==> config.mk <==
export PLATFORM = asap7
export DESIGN_NAME = bank_cmd_sequencer_flat
export DESIGN_NICKNAME = d
export VERILOG_FILES = /design/src/rtl/bank_cmd_sequencer_if.sv /design/src/rtl/bank_cmd_sequencer.sv /design/src/flat_wrapper.sv
export SDC_FILE = /design/constraint.sdc
export NUM_CORES = 1
export LEC_CHECK = 0
export BUFFER_PORTS_ARGS = -buffer_cell BUFx2_ASAP7_75t_R
export CORE_MARGIN = 2.5
export CORE_UTILIZATION = 40
export CORNER = WC
export DETAILED_ROUTE_END_ITERATION = 7
export PLACE_DENSITY = 0.69
export SYNTH_ARGS = -nofsm -noshare
export SYNTH_HDL_FRONTEND = slang
export SYNTH_SLANG_ARGS = --single-unit
==> constraint.sdc <==
# times in ps, capacitances in fF
create_clock -name core_clk -period 387 [get_ports core_clk]
set_input_delay 38.7 -clock core_clk [delete_from_list [all_inputs] [get_ports core_clk]]
set_output_delay 38.7 -clock core_clk [all_outputs]
set_load 2 [all_outputs]
==> src/rtl/bank_cmd_sequencer_if.sv <==
// Request, open-row tracker and DRAM command signals of one bank sequencer.
// The sequencer connects through the slave modport; its environment uses master.
interface bank_cmd_sequencer_if #(
    parameter int ROW_WIDTH = 14,
    parameter int COL_WIDTH = 10
);
    logic                 req_valid;
    logic                 req_ready;
    logic [ROW_WIDTH-1:0] req_row;
    logic [COL_WIDTH-1:0] req_col;
    logic                 req_write;

    logic [ROW_WIDTH-1:0] current_row;
    logic                 bank_open;
    logic                 update_row;
    logic [ROW_WIDTH-1:0] new_row;
    logic                 toggle_bank;

    logic                 cmd_valid;
    logic                 cmd_ready;
    logic [1:0]           cmd_type;
    logic [ROW_WIDTH-1:0] cmd_row;
    logic [COL_WIDTH-1:0] cmd_col;

    modport master (
        output req_valid, req_row, req_col, req_write,
        output current_row, bank_open, cmd_ready,
        input  req_ready, update_row, new_row, toggle_bank,
        input  cmd_valid, cmd_type, cmd_row, cmd_col
    );

    modport slave (
        input  req_valid, req_row, req_col, req_write,
        input  current_row, bank_open, cmd_ready,
        output req_ready, update_row, new_row, toggle_bank,
        output cmd_valid, cmd_type, cmd_row, cmd_col
    );
endinterface

==> src/rtl/bank_cmd_sequencer.sv <==
// Single-bank DRAM command sequencer: turns one access request into the
// PRE/ACT/RD/WR sequence implied by the open-row state, honouring tRCD/tRP/tRAS.
module bank_cmd_sequencer #(
    parameter int C_ROW_WIDTH = 14,
    parameter int C_COL_WIDTH = 10,
    parameter int C_TRCD      = 3,
    parameter int C_TRP       = 3,
    parameter int C_TRAS      = 8
) (
    input  logic                 core_clk,
    input  logic                 core_rst,
    bank_cmd_sequencer_if.slave  bus
);

    typedef enum logic [2:0] {IDLE, CHECK, PRE, ACT, RW} state_t;
    typedef enum logic [1:0] {
        CMD_ACT = 2'b00,
        CMD_PRE = 2'b01,
        CMD_RD  = 2'b10,
        CMD_WR  = 2'b11
    } cmd_t;

    // The handshake cycle counts as the first elapsed cycle, so loading C-1
    // makes the dependent command presentable exactly C cycles after it.
    localparam logic [4:0] TRCD_LOAD = 5'(C_TRCD - 1);
    localparam logic [4:0] TRP_LOAD  = 5'(C_TRP - 1);
    localparam logic [4:0] TRAS_LOAD = 5'(C_TRAS - 1);

    state_t                 state;
    state_t                 state_next;
    logic [C_ROW_WIDTH-1:0] lat_row;
    logic [C_COL_WIDTH-1:0] lat_col;
    logic                   lat_write;
    logic [4:0]             trcd_cnt;
    logic [4:0]             trp_cnt;
    logic [4:0]             tras_cnt;
    logic                   cmd_valid_c;
    logic                   accept;
    logic                   handshake;

    assign accept    = bus.req_valid && (state == IDLE);
    assign handshake = cmd_valid_c && bus.cmd_ready;

    function automatic logic [4:0] dec_floor(input logic [4:0] value);
        return (value == 5'd0) ? 5'd0 : value - 5'd1;
    endfunction

    always_ff @(posedge core_clk) begin
        // NOTE: non-blocking so every flop samples the pre-edge values of the others.
        if (core_rst) begin
            state <= IDLE;
        end else begin
            state <= state_next;
        end
    end

    always_comb begin
        // NOTE: default assignment first so no path leaves state_next unassigned (no latch).
        state_next = state;
        case (state)
            IDLE:    if (bus.req_valid) state_next = CHECK;
            CHECK: begin
                if (!bus.bank_open)                  state_next = ACT;
                else if (bus.current_row == lat_row) state_next = RW;
                else                                 state_next = PRE;
            end
            PRE:     if (handshake) state_next = ACT;
            ACT:     if (handshake) state_next = RW;
            RW:      if (handshake) state_next = IDLE;
            default: state_next = IDLE;
        endcase
    end

    always_ff @(posedge core_clk) begin
        if (core_rst) begin
            lat_row   <= '0;
            lat_col   <= '0;
            lat_write <= 1'b0;
            trcd_cnt  <= 5'd0;
            trp_cnt   <= 5'd0;
            tras_cnt  <= 5'd0;
        end else begin
            if (accept) begin
                lat_row   <= bus.req_row;
                lat_col   <= bus.req_col;
                lat_write <= bus.req_write;
            end
            trcd_cnt <= dec_floor(trcd_cnt);
            trp_cnt  <= dec_floor(trp_cnt);
            tras_cnt <= dec_floor(tras_cnt);
            // Loads win over the free-running decrement above.
            if (state == PRE && handshake) begin
                trp_cnt <= TRP_LOAD;
            end
            if (state == ACT && handshake) begin
                trcd_cnt <= TRCD_LOAD;
                tras_cnt <= TRAS_LOAD;
            end
        end
    end

    always_comb begin
        cmd_valid_c  = 1'b0;
        bus.cmd_type = CMD_ACT;
        case (state)
            PRE: begin
                cmd_valid_c  = (tras_cnt == 5'd0);
                bus.cmd_type = CMD_PRE;
            end
            ACT: begin
                cmd_valid_c  = (trp_cnt == 5'd0);
                bus.cmd_type = CMD_ACT;
            end
            RW: begin
                cmd_valid_c  = (trcd_cnt == 5'd0);
                bus.cmd_type = lat_write ? CMD_WR : CMD_RD;
            end
            default: ;
        endcase
        bus.req_ready = (state == IDLE);
        bus.cmd_valid = cmd_valid_c;
        bus.cmd_row   = lat_row;
        bus.cmd_col   = lat_col;
        bus.new_row   = lat_row;
        // Tracker pulses are suppressed while reset is abandoning the request.
        bus.toggle_bank = !core_rst && cmd_valid_c && bus.cmd_ready
                          && (state == PRE || state == ACT);
        bus.update_row  = !core_rst && cmd_valid_c && bus.cmd_ready && (state == ACT);
    end

endmodule

==> src/flat_wrapper.sv <==
// flat-port wrapper written by rule: the top's interface ports become plain ports
module bank_cmd_sequencer_flat 
#(
    parameter int C_ROW_WIDTH = 14,
    parameter int C_COL_WIDTH = 10,
    parameter int C_TRCD      = 3,
    parameter int C_TRP       = 3,
    parameter int C_TRAS      = 8
)
  (core_clk, core_rst, bus_req_valid, bus_req_row, bus_req_col, bus_req_write, bus_current_row, bus_bank_open, bus_cmd_ready, bus_req_ready, bus_update_row, bus_new_row, bus_toggle_bank, bus_cmd_valid, bus_cmd_type, bus_cmd_row, bus_cmd_col);
  bank_cmd_sequencer_if #(.ROW_WIDTH(14), .COL_WIDTH(10)) bus_i ();
  input  logic core_clk;
  input  logic core_rst;
  input wire logic [$bits(bus_i.req_valid)-1:0] bus_req_valid;
  input wire logic [$bits(bus_i.req_row)-1:0] bus_req_row;
  input wire logic [$bits(bus_i.req_col)-1:0] bus_req_col;
  input wire logic [$bits(bus_i.req_write)-1:0] bus_req_write;
  input wire logic [$bits(bus_i.current_row)-1:0] bus_current_row;
  input wire logic [$bits(bus_i.bank_open)-1:0] bus_bank_open;
  input wire logic [$bits(bus_i.cmd_ready)-1:0] bus_cmd_ready;
  output wire logic [$bits(bus_i.req_ready)-1:0] bus_req_ready;
  output wire logic [$bits(bus_i.update_row)-1:0] bus_update_row;
  output wire logic [$bits(bus_i.new_row)-1:0] bus_new_row;
  output wire logic [$bits(bus_i.toggle_bank)-1:0] bus_toggle_bank;
  output wire logic [$bits(bus_i.cmd_valid)-1:0] bus_cmd_valid;
  output wire logic [$bits(bus_i.cmd_type)-1:0] bus_cmd_type;
  output wire logic [$bits(bus_i.cmd_row)-1:0] bus_cmd_row;
  output wire logic [$bits(bus_i.cmd_col)-1:0] bus_cmd_col;
  assign bus_i.req_valid = bus_req_valid;
  assign bus_i.req_row = bus_req_row;
  assign bus_i.req_col = bus_req_col;
  assign bus_i.req_write = bus_req_write;
  assign bus_i.current_row = bus_current_row;
  assign bus_i.bank_open = bus_bank_open;
  assign bus_i.cmd_ready = bus_cmd_ready;
  assign bus_req_ready = bus_i.req_ready;
  assign bus_update_row = bus_i.update_row;
  assign bus_new_row = bus_i.new_row;
  assign bus_toggle_bank = bus_i.toggle_bank;
  assign bus_cmd_valid = bus_i.cmd_valid;
  assign bus_cmd_type = bus_i.cmd_type;
  assign bus_cmd_row = bus_i.cmd_row;
  assign bus_cmd_col = bus_i.cmd_col;
  bank_cmd_sequencer #(.C_ROW_WIDTH(C_ROW_WIDTH), .C_COL_WIDTH(C_COL_WIDTH), .C_TRCD(C_TRCD), .C_TRP(C_TRP), .C_TRAS(C_TRAS)) u_core (.core_clk(core_clk), .core_rst(core_rst), .bus(bus_i));
endmodule
Word level (Yosys, flattened, before mapping)
Index checks and enable logic that the tools add are counted.
{ "totals": {"ff_bits": 43, "latchBits": 0, "mem_bits_rw": 0, "mem_bits_ro": 0, "n_memories": 0} }
{ "classes": {"n_addsub": 3, "n_mul": 0, "n_div": 0, "magnitude_cmp": 0, "eq_ne": 9, "n_shift": 0, "muxes": 16, "bitwise_logic": 0, "reduce_logical": 18} }
{ "ops": {"columns": ["cell", "n"], "rows": [
  ["two-way mux 3 bit", 8],
  ["logical NOT 5 bit", 3],
  ["case mux 3 bit (5 select lines)", 1],
  ["subtractor 5 x 1 -> 5 bit, second input constant", 3],
  ["equality test 14 bit", 1],
  ["OR reduction 3 bit", 3],
  ["logical AND 1 bit", 8],
  ["two-way mux 2 bit", 4],
  ["equality test 3 x 2 -> 1 bit, second input constant", 2],
  ["!= test 2 x 1 -> 1 bit, second input constant", 3],
  ["case mux 2 bit (2 select lines)", 1],
  ["AND reduction 4 bit", 1],
  ["equality test 3 x 1 -> 1 bit, second input constant", 1],
  ["equality test 3 bit, second input constant", 1],
  ["logical NOT 3 bit", 1],
  ["case mux 1 bit (3 select lines)", 1],
  ["!= test 2 bit, second input constant", 1],
  ["logical NOT 1 bit", 1],
  ["logical OR 1 bit", 1],
  ["two-way mux 1 bit", 1]
]} }

Depth between registers and ports, before layout
Gate-level depths: netlist of the first run.
{ "logic_depth": {"ltp_word": 5, "ltp_mapped": 7, "depth_no_buf": 5} }

Worst setup path after synthesis of the first run
OpenSTA, ideal clock, no wires.
{ "synth_path": {"kind": "register to output", "startpoint": "register u_core.trp_cnt[0]", "endpoint": "output bus_update_row", "arrival_time_ps": 353.6, "required_time_ps": 348.3, "slack_ps": -5.3, "stages_incl_launch_ff": 7, "path_buffers": 1, "path_cell_list": "DFFHQNx1 AND5x2 AO32x2 NAND2x2 OR2x2 BUFx2 NOR2x1"} }
{ "synth_via": {"elab_chain_cells": 5} }
{ "synth_lines": {"columns": ["item", "line_no", "source"], "rows": [
  ["from (decl)", "bank_cmd_sequencer.sv:35", "logic [4:0] trp_cnt;"],
  ["from (signal assigned)", "bank_cmd_sequencer.sv:89", "trp_cnt <= dec_floor(trp_cnt);"],
  ["logical NOT 5 bit", "bank_cmd_sequencer.sv:111", "cmd_valid_c = (trp_cnt == 5'd0);"],
  ["case mux 1 bit (3 select lines)", "bank_cmd_sequencer.sv:105", "case (state)"],
  ["logical AND 1 bit (3 in series)", "bank_cmd_sequencer.sv:128", "bus.update_row = !core_rst && cmd_valid_c && bus.cmd_ready && (state == ACT);"],
  ["to (decl)", "flat_wrapper.sv:22", "output wire logic [$bits(bus_i.update_row)-1:0] bus_update_row;"]
]} }
Every way passes these cells.

Final worst setup path of the first run
{ "layout_path": {"startpoint": "register u_core.trp_cnt[4]", "endpoint": "output bus_update_row"} }
Same word-level chain as after synthesis.

==> results of run 1 <==
==> power by group through the flow <==
stage	logic, µW	registers [µW]	clock network (µW)
after floorplan	237	182	0
after global placement	267	182	0
after detailed placement	269	182	0
after CTS	285	176	58.2
after global routing	306	178	60.8
final	291	176	56.8
==> placed cells by master, fill, tap and decap left out, drive strengths merged <==
cell | netlist | layout
AND3 | 16 | 16
NOR2 | 7 | 7
DFFHQN | 43 | 43
OAI22 | 1 | 1
AND2 | 5 | 5
AND5 | 2 | 2
NAND2 | 5 | 5
AO32 | 3 | 3
OAI21 | 4 | 4
OR4 | 4 | 4
OA211 | 28 | 28
AND4 | 1 | 1
AO22 | 1 | 1
OR3 | 2 | 2
OA21 | 6 | 6
AOI21 | 6 | 6
INV | 36 | 37
XNOR2 | 13 | 13
OR2 | 3 | 3
BUF | 60 | 150
AO21 | 30 | 30
XOR2 | 2 | 2
AOI211 | 1 | 1
AO221 | 2 | 2
==> registers in the layout, summed over array words and instances, names as in the netlist <==
name	flops
u_core.tras_cnt	5
u_core.trcd_cnt	5
u_core.trp_cnt	5
u_core.state	3
u_core.bus.cmd_col	10
u_core.bus.cmd_row	14
u_core.lat_write	1
==> cell families (layout without fill, tap and decap cells) <==
family / after synthesis / count (layout) / share of synthesized area [%]
xor+xnor: 15 / 15 / 6.99
flops: 43 / 43 / 36.4
compound gates: 82 / 82 / 25.6
buf+inv: 96 / 187 / 18.1
simple gates: 45 / 45 / 12.9
==> cell type report <==
cell class	instances	area [µm²]
Multi-Input combinational cell	142	15.9
Clock buffer	7	0.685
Tap cell	66	1.92
Clock inverter	1	0.0729
Sequential cell	43	12.5
Timing Repair Buffer	143	10.9
Fill cell	435	38.8
Inverter	36	1.57
==> routing by layer <==
metal | global-route usage [%] | part of all wire, %
M2 | 9.04 | 34
M3 | 9.54 | 45
M4 | 2.62 | 8.8
M5 | 3.88 | 12
M6 | 0 | 0
M7 | 0 | 0
==> what timing repair did <==
action | in CTS | in global routing
hold buffers | 26 | 0
resized for setup | 8 | 10
hold endpoints to repair | 26 | 0
setup buffers | 6 | 5
setup endpoints to repair | 5 | 18
pin swaps | 4 | 5
gates cloned | 1 | 0
==> critical path, stage by stage, from the launching register on <==
cell and delay (ps):
DFFHQNx1 96, AND5x2 55, AO32x2 64, NAND2x2 20, OR2x2 31, NOR2x1 15, BUFx3 36
==> final timing paths <==
| check | endpoint | start | slack, ps | cells after the start |
|---|---|---|---|---|
| worst min register to register | u_core.trcd_cnt[0] | u_core.trcd_cnt[4] | 109 | 2 |
| worst max-delay path | bus_update_row | u_core.trp_cnt[4] | -51 | 6 |
| worst max register to register | u_core.trcd_cnt[2] | u_core.trp_cnt[4] | -1 | 6 |
| worst min-delay path | u_core.bus.cmd_row[11] | bus_req_row[11] | 21 | 3 |
==> cells in the mapped netlist <==
master	instances
AOI211x1	1
OR4x1	4
BUFx3	2
AND4x2	1
AO21x1	30
AOI21x1	6
AND3x1	15
BUFx6f	3
BUFx4f	1
OA211x2	28
OAI22x1	1
NAND2x1	4
DFFHQNx1	43
OAI21x1	4
AND5x1	1
AO22x2	1
NAND2x2	1
AND3x4	1
AO32x2	1
BUFx2	54
XNOR2x2	13
AO221x1	2
AO32x1	2
NOR2x1	7
INVx1	36
OR3x1	2
AND2x2	5
AND5x2	1
OA21x2	6
OR2x2	3
XOR2x2	2
==> metrics by stage <==
| step | instance area [µm²] | setup slack (ps) | hold WS (ps) |
|---|---|---|---|
| global placement | 39.5 | 21.6 | 94.5 |
| CTS | 42.8 | -55.5 | 17.6 |
| finish | 43.5 | -51.3 | 20.7 |
| detailed placement | 39.5 | 15.7 | 94.7 |
| floorplan | 34.4 | 2.06 | 80.6 |
| global route | 43.5 | -68.1 | 12.5 |
==> key figures, run 1 <==
CTS
  • CTS H-tree depth: 2
  • CTS buffer count: 5
  • Clock Tree Buf Depth: 2
  • CTS tree: built
  • Worst-Skew Late Latency: 82 ps
  • Clk slew on worst S/H paths: 62 ps
  • Sinks on the clock net: 43
  • Clock root cell: BUFx2

Logic synthesis
  • Synthesized area per cell: between 0.1 and 0.15 µm²
  • Netlist cell types: 31
  • Yosys Warn Count: 1
  • Post-Syn Instances: 281
  • Post-Syn Nets: 325
  • Largest area contributor in the netlist: DFFHQNx1
  • Largest cells by area after synthesis: DFFHQNx1, BUFx2, OA211x2
  • Seq/Total Area, Yosys: 36.4%
  • Top-area cell type share of the netlist area: 36.4%
  • Synthesized area: ~34 µm²
  • Yosys reg bits: 43

Global routing
  • Pin count of the biggest net entering global routing: 27
  • Gr ovfl total: 0
  • First-pass GRT wire length: 1340 µm
  • Vias in the first global route: 2616
  • Gr usage total: 5.08%

Worst setup path
  • Crit end category: output pin
  • Crit path max fanout: 3
  • CP Data Arrival Time: around 400 ps
  • Critical Path Start Type: register
  • Kind of critical path: reg -> out
  • Required @ worst endpoint: 348 ps

Place
  • Placed Instances: 393
  • DP HPWL: 677 µm
  • Placer Congestion: 0.535
  • Port bufs: 87

Route
  • M4 wire length: 78 µm
  • WL final: 887 µm
  • Drt pass-1 iters: 2
  • Routed Antenna Nets: 0
  • Total routed wire length on the M2 layer: between 300 and 400 µm
  • M3 WL: about 400 µm
  • Via-per-instance ratio: 6.15
  • DRC: 0
  • Vias: 2693
  • Iteration-0 DRC count of the detailed router: 62
  • WL/cell: 2.03 µm

Floorplanning
  • IO Pins: between 80 and 90
  • Floorplan row count: 33
  • Die Ht: 14.3 µm
  • Core footprint: a little over 80 µm²
  • Die W: 14.3 µm
  • Initial core utilization: 41.8%
  • Die area: 204 µm²

Pwr
  • Comb pwr share: a little under three fifths
  • Power share of the sequential group: 33.6%
  • Power Dens Cells: 12000 nW/µm²
  • Max IR drop VDD: roughly 2.6 mV
  • Leakage: 0.541 µW
  • Psw: 185 µW
  • Total power: 524 µW
  • Internal power: 339 µW
  • Switching share of power: 35.3%
  • Clock share of power: 10.8%

STA
  • Max-slew violations: 0
  • Fmax: 2.28 GHz
  • Setup_tns: -120 ps
  • Worst-Margin Slew: 146 ps
  • Rel. slew slack: between 50% and 60%
  • Final worst slack: -51.3 ps
  • Final setup violation count: 7
  • Final Skew: 9.88 ps
  • Final Hold Viols: 0
  • RSZ-0062 raised after global routing: yes
  • Minimum clock period after layout: 438 ps
  • Final Cycle Share: 113%

Finish
  • Area growth syn-to-layout: 26.5%
  • Share of cells above drive strength 1: approximately three fifths
  • Diode count: 0
  • Filler-free cell count of the finished design: 438
  • Final #Nets: 415
  • Fin util: 52.9%

Status
  • Failing checks: negative setup slack
  • Status: finished with violations

Min path
  • Hold Crit Class: in -> reg

Job
  • MaxCap Viol Count: 0
(Power assumes the default switching activity.)
==> inputs of run 2 (changes only) <==
--- a/config.mk
+++ b/config.mk
@@ -10,7 +10,8 @@
 export CORE_UTILIZATION = 40
 export CORNER = WC
 export DETAILED_ROUTE_END_ITERATION = 7
-export PLACE_DENSITY = 0.69
+export PLACE_DENSITY = 0.76
+export SKIP_LAST_GASP = 1
 export SYNTH_ARGS = -nofsm -noshare
 export SYNTH_HDL_FRONTEND = slang
 export SYNTH_SLANG_ARGS = --single-unit
==> constraint.sdc (replaced) <==
# times in ps, capacitances in fF
create_clock -name core_clk -period 530 [get_ports core_clk]
set_input_delay 53 -clock core_clk [delete_from_list [all_inputs] [get_ports core_clk]]
set_output_delay 53 -clock core_clk [all_outputs]
set_load 2 [all_outputs]
==> key figures, run 2 (synthesis gave the netlist of run 1 again) <==
Worst setup path
  • CP Data Arrival Time: 458 ps (+58 ps)
  • Worst-path cell chain: AND5x2 -> AO32x2 -> NAND2x2 -> OR2x2 -> NOR2x1 -> BUFx2
  • Crit end category: output pin
  • Critical Path Start Type: register
  • Critical path's slowest cell: DFFHQNx1
  • Crit path max fanout: 7 (+4)
  • Required @ worst endpoint: 477 ps (+129 ps)
  • Kind of critical path: reg -> out
  • Critical path's largest stage delay: 109 ps (+12 ps)

Global routing
  • GR peak layer: M3
  • First-pass GRT wire length: 1230 µm (-7.9%)
  • M4 Use GR: 2.88% (+0.27 points)
  • Gr usage total: 4.71% (-0.37 points)
  • M2 Use GR: 7.85% (-1.2 points)
  • M3 GRT Util: 8.44% (-1.1 points)
  • Gr ovfl total: 0 (unchanged)
  • Pin count of the biggest net entering global routing: 29 (+7.4%)
  • Vias in the first global route: 2320 (-11%)

Finish
  • Filler-free cell count of the finished design: 395 (-9.8%)
  • Reg area: 12.6 µm² (+0.12%)
  • Diode count: 0 (unchanged)
  • Filler cell count: 404 (-7.1%)
  • Area of the multi-input gates: 15.6 µm² (-1.5%)
  • Number of flip-flops in the largest register: 14 (unchanged)
  • Most common cell after layout, fill and taps aside: BUFx2
  • Share of cells above drive strength 1: 52.3% (-5.8 points)
  • Final Instance Area: 39.6 µm² (-8.9%)
  • Area growth syn-to-layout: 15.2%
  • Fin util: 48.2% (-4.7 points)
  • Final #Nets: 372 (-10%)
  • Commonest cells after routing, fill and taps aside: BUFx2, DFFHQNx1, INVx1

Floorplanning
  • Floorplan row count: 33 (unchanged)
  • Core footprint: 82.3 µm² (unchanged)
  • Die Ht: 14.3 µm (unchanged)
  • IO Pins: 88 (unchanged)
  • Initial core utilization: 41.8% (unchanged)
  • Die area: 204 µm² (unchanged)
  • Die W: 14.3 µm (unchanged)

STA
  • Final Skew: 10.5 ps (+0.606 ps)
  • Setup_tns: 0 ps (+120 ps)
  • Rel. slew slack: 50.5% (-3.8 points)
  • Fmax: 1.96 GHz
  • Minimum clock period after layout: a little over 500 ps
  • Final setup violation count: 0 (-7)
  • Final Cycle Share: 96.3%
  • Final Hold Viols: 0 (unchanged)
  • Final worst slack: 19.4 ps (+70.7 ps)
  • Max-slew violations: 0 (unchanged)
  • Worst-Margin Slew: 158 ps (+12.1 ps)
  • RSZ-0062 raised after global routing: no

Status
  • Status: finished, final reports clean

CTS
  • Clock root cell: BUFx2
  • Clk slew on worst S/H paths: 64 ps (+2 ps)
  • Worst-Skew Late Latency: 83 ps (about the same)
  • CTS H-tree depth: 2 (unchanged)
  • Clock Tree Buf Depth: 2 (unchanged)
  • CTS buffer count: 5 (unchanged)
  • Sinks on the clock net: 43 (unchanged)
  • CTS tree: built

Place
  • Pre-CTS setup slack: 96.9 ps (+81.2 ps)
  • Placed cell areas: 38.2 µm² (-3.2%)
  • Placed Instances: 377 (-4.1%)
  • Port bufs: 87 (unchanged)
  • Placer Congestion: 0.523 (-2.2%)
  • DP HPWL: 636 µm (-6.1%)

Pwr
  • Max IR drop VDD: 1.99 mV (-24%)
  • Power Dens Cells: 8990 nW/µm² (-25%)
  • Leakage: 0.469 µW (-13%)

Route
  • Iteration-0 DRC count of the detailed router: 64 (+3.2%)
  • WL/cell: 2.05 µm (+1.3%)
  • DRC: 0 (unchanged)
  • Vias: 2478 (-8.0%)
  • Drt pass-1 iters: 2 (unchanged)
  • Routed Antenna Nets: 0 (unchanged)
  • Via-per-instance ratio: 6.27 (+2.0%)
  • WL final: 810 µm (-8.7%)

Min path
  • Hold Crit Class: in -> reg

Job
  • MaxCap Viol Count: 0 (unchanged)
run 2: cell types whose count changed in the layout (fill, tap and decap cells not counted), sizes merged:
cell	change
BUF	-43
run 2: power by group:
group	internal, µW	leakage, µW	switching (µW)
combinational	99.3	0.341	89.1
clock	12.7	0.00931	24.5
sequential	115	0.119	15.0
run 2: final timing paths:
kind	start	to	slack, ps	cells after the start
worst max register to register	u_core.state[0]	u_core.bus.cmd_col[9]	133	5
worst max-delay path	u_core.trp_cnt[1]	bus_update_row	19	6
worst min register to register	u_core.trp_cnt[4]	u_core.trp_cnt[4]	101	2
worst min-delay path	bus_req_row[7]	u_core.bus.cmd_row[7]	8	2
run 2: critical path, delay by kind of cell (launching register included):
family / cells / cell delay (ps)
AOI/OAI and AO/OA: 1 / 63
DFF: 1 / 109
buffers and inverters: 1 / 39
and+or+nand+nor: 4 / 163
run 2: area by class of cell:
| class | instances | area share, % |
|---|---|---|
| inverters | 36 | 3.97 |
| repair buffers | 100 | 18.4 |
| well taps | 66 | 4.86 |
| clock buffers | 7 | 1.40 |
| clock inverters | 1 | 0.258 |
| flip-flops and latches | 43 | 31.7 |
| multi-input cells | 142 | 39.4 |
run 2: what timing repair did:
| action | 4_1_cts | 5_1_grt |
|---|---|---|
| hold buffers | 0 | 4 |
| endpoints found under the setup margin | 1 | 1 |
| gates resized for setup | 0 | 1 |
| endpoints found under the hold margin | 0 | 4 |
| setup buffers | 2 | 4 |
run 2: through the flow:
stage	power [µW]	hold slack [ps]
final	356	7.96
after global routing	371	0.0365
after CTS	356	5.02
after detailed placement	319	102
after global placement	317	102
after floorplan	306	94.9
run 2: layer usage:
metal / part of all wire (%) / vias up / routed length (µm)
M7: 0 / - / 0
M6: 0 / 0 / 0
M5: 13 / 0 / 109
M4: 11 / 83 / 90
M3: 43 / 165 / 349
M2: 32 / 1233 / 260
M1: - / 997 / -
==> inputs of run 3 (changes only) <==
--- a/config.mk
+++ b/config.mk
@@ -11,6 +11,7 @@
 export CORNER = WC
 export DETAILED_ROUTE_END_ITERATION = 7
 export PLACE_DENSITY = 0.76
+export SETUP_SLACK_MARGIN = 40.0
 export SKIP_LAST_GASP = 1
 export SYNTH_ARGS = -nofsm -noshare
 export SYNTH_HDL_FRONTEND = slang
==> constraint.sdc (replaced) <==
# times in ps, capacitances in fF
create_clock -name core_clk -period 645 [get_ports core_clk]
set_input_delay 64.5 -clock core_clk [delete_from_list [all_inputs] [get_ports core_clk]]
set_output_delay 64.5 -clock core_clk [all_outputs]
set_load 2 [all_outputs]
==> key figures, run 3 (synthesis gave the netlist of run 1 again) <==
Worst setup path
  • Worst-path cell chain: INVx1 -> AO32x2 -> NAND2x2 -> OR2x2 -> NOR2x1 -> BUFx2
  • CP Buf/Inv Count: 2 (+1)
  • Crit path max fanout: 9 (+2)
  • Kind of critical path: reg -> out
  • Crit end category: output pin
  • CP Data Arrival Time: 481 ps (+24 ps)
  • Critical path's slowest cell: DFFHQNx1
  • Critical Path Start Type: register
  • Critical path's largest stage delay: 124 ps (+16 ps)
  • Critical path's top delay family: flip-flops
  • Required @ worst endpoint: 581 ps (+104 ps)

Pwr
  • Power Dens Cells: 7610 nW/µm² (-15%)
  • Leakage: 0.463 µW (-1.2%)
  • Max IR drop VDD: 1.51 mV (-24%)

CTS
  • Setup Buffers After CTS: 0 (-2)
  • CTS tree: built
  • Clk slew on worst S/H paths: 58 ps (-6 ps)
  • Sinks on the clock net: 43 (unchanged)
  • Worst-Skew Late Latency: 83 ps (about the same)
  • CTS buffer count: 5 (unchanged)
  • CTS H-tree depth: 2 (unchanged)
  • CTS Hold Bufs: 0 (unchanged)
  • Clock root cell: BUFx2
  • Post-CTS sizing: 0 (unchanged)
  • Clock Tree Buf Depth: 2 (unchanged)

Route
  • DRC: 0 (unchanged)
  • M3 WL: 326 µm (-6.6%)
  • Routed Antenna Nets: 0 (unchanged)
  • WL final: 803 µm (-0.86%)
  • Total routed wire length on the M2 layer: 260 µm (unchanged)
  • WL/cell: 2.10 µm (+2.2%)
  • Via-per-instance ratio: 6.24 (-0.53%)
  • M4 wire length: 87 µm (-3.3%)
  • Vias: 2390 (-3.6%)
  • Drt pass-1 iters: 3 (+1)
  • Top metal layer carrying routed signals: M5
  • Iteration-0 DRC count of the detailed router: 68 (+6.3%)

Status
  • Status: finished, final reports clean

STA
  • Final setup violation count: 0 (unchanged)
  • Setup_tns: 0 ps (unchanged)
  • Fmax: 1.83 GHz
  • RSZ-0062 raised after global routing: no
  • Final Cycle Share: a little over four fifths
  • Final Hold Viols: 0 (unchanged)
  • Worst hold slack: 19.5 ps (+11.5 ps)
  • Rel. slew slack: 13.7% (-37 points)
  • Worst-Margin Slew: 276 ps (+118 ps)
  • Max-slew violations: 0 (unchanged)
  • Minimum clock period after layout: around 550 ps
  • Final Skew: 9.40 ps (-1.09 ps)

Finish
  • Final Instance Area: 39.0 µm² (-1.5%)
  • Most common cell after layout, fill and taps aside: BUFx2
  • Final #Nets: 361 (-3.0%)
  • Filler-free cell count of the finished design: 383 (-3.0%)
  • Area growth syn-to-layout: 13.4%
  • Filler cell count: 416 (+3.0%)
  • Share of cells above drive strength 1: 50.2% (-2.1 points)
  • Diode count: 0 (unchanged)
  • Commonest cells after routing, fill and taps aside: BUFx2, DFFHQNx1, INVx1
  • Fin util: 47.4% (-0.73 points)
  • Number of flip-flops in the largest register: 14 (unchanged)

Place
  • DP HPWL: 647 µm (+1.7%)
  • Placed Instances: 376 (-0.27%)
  • Port bufs: 87 (unchanged)
  • Placer Congestion: 0.518 (-0.97%)
  • Placed cell areas: 38.2 µm² (-0.19%)

Floorplanning
  • Core footprint: 82.3 µm² (unchanged)
  • Die W: 14.3 µm (unchanged)
  • Die Ht: 14.3 µm (unchanged)
  • Die area: 204 µm² (unchanged)
  • Floorplan row count: 33 (unchanged)
  • Initial core utilization: 41.8% (unchanged)
  • IO Pins: 88 (unchanged)

Global routing
  • Gr ovfl total: 0 (unchanged)
  • Gr usage total: 4.64% (-0.073 points)
  • First-pass GRT wire length: 1200 µm (-2.1%)
  • Pin count of the biggest net entering global routing: 28 (-3.4%)
  • Vias in the first global route: 2280 (-1.7%)

Job
  • MaxCap Viol Count: 0 (unchanged)

Min path
  • Hold Crit Class: in -> reg
-- run 3: worst register-to-register path: cells and delay by family, from the launching register on --
kind / cells / stage delay, ps
and+or+nand+nor: 2 / 172
DFF: 1 / 130
AOI/OAI and AO/OA: 1 / 88
-- run 3: path summary, 6_finish.rpt --
kind | endpoint | start | cells after the start | slack (ps)
hold / removal | u_core.tras_cnt[2] | core_rst | 2 | 19
hold reg to reg | u_core.trp_cnt[4] | u_core.trp_cnt[4] | 2 | 104
setup / recovery | bus_update_row | u_core.state[0] | 6 | 99
setup reg to reg | u_core.bus.cmd_col[0] | u_core.state[1] | 3 | 232
-- run 3: stage by stage --
step | setup slack, ps | power (µW)
4_1_cts | 95.0 | 299
3_3_place_gp | 204 | 260
2_1_floorplan | 227 | 251
5_1_grt | 66.0 | 310
3_5_place_dp | 197 | 262
6_report | 99.3 | 297
-- run 3: per-layer routing --
| layer | up-vias | track usage [%] |
|---|---|---|
| M6 | 0 | 0 |
| M4 | 84 | 3.05 |
| M7 | - | 0 |
| M5 | 0 | 4.82 |
| M2 | 1171 | 7.68 |
| M3 | 161 | 7.76 |
| M1 | 974 | - |
-- run 3: final cells by class --
class	count	area [µm²]	share of cell area [%]
multi-input cells	142	15.6	40.0
flip-flops and latches	43	12.5	32.1
repair buffers	89	6.49	16.6
well taps	66	1.92	4.93
inverters	36	1.57	4.03
clock buffers	6	0.802	2.05
clock inverters	1	0.0729	0.187
-- run 3: power breakdown --
part / internal, µW / switching [µW] / total [µW]
clock: 19.0 / 19.9 / 38.9
combinational: 78.7 / 69.7 / 149
sequential: 94.6 / 14.8 / 109
total: 192 / 104 / 297
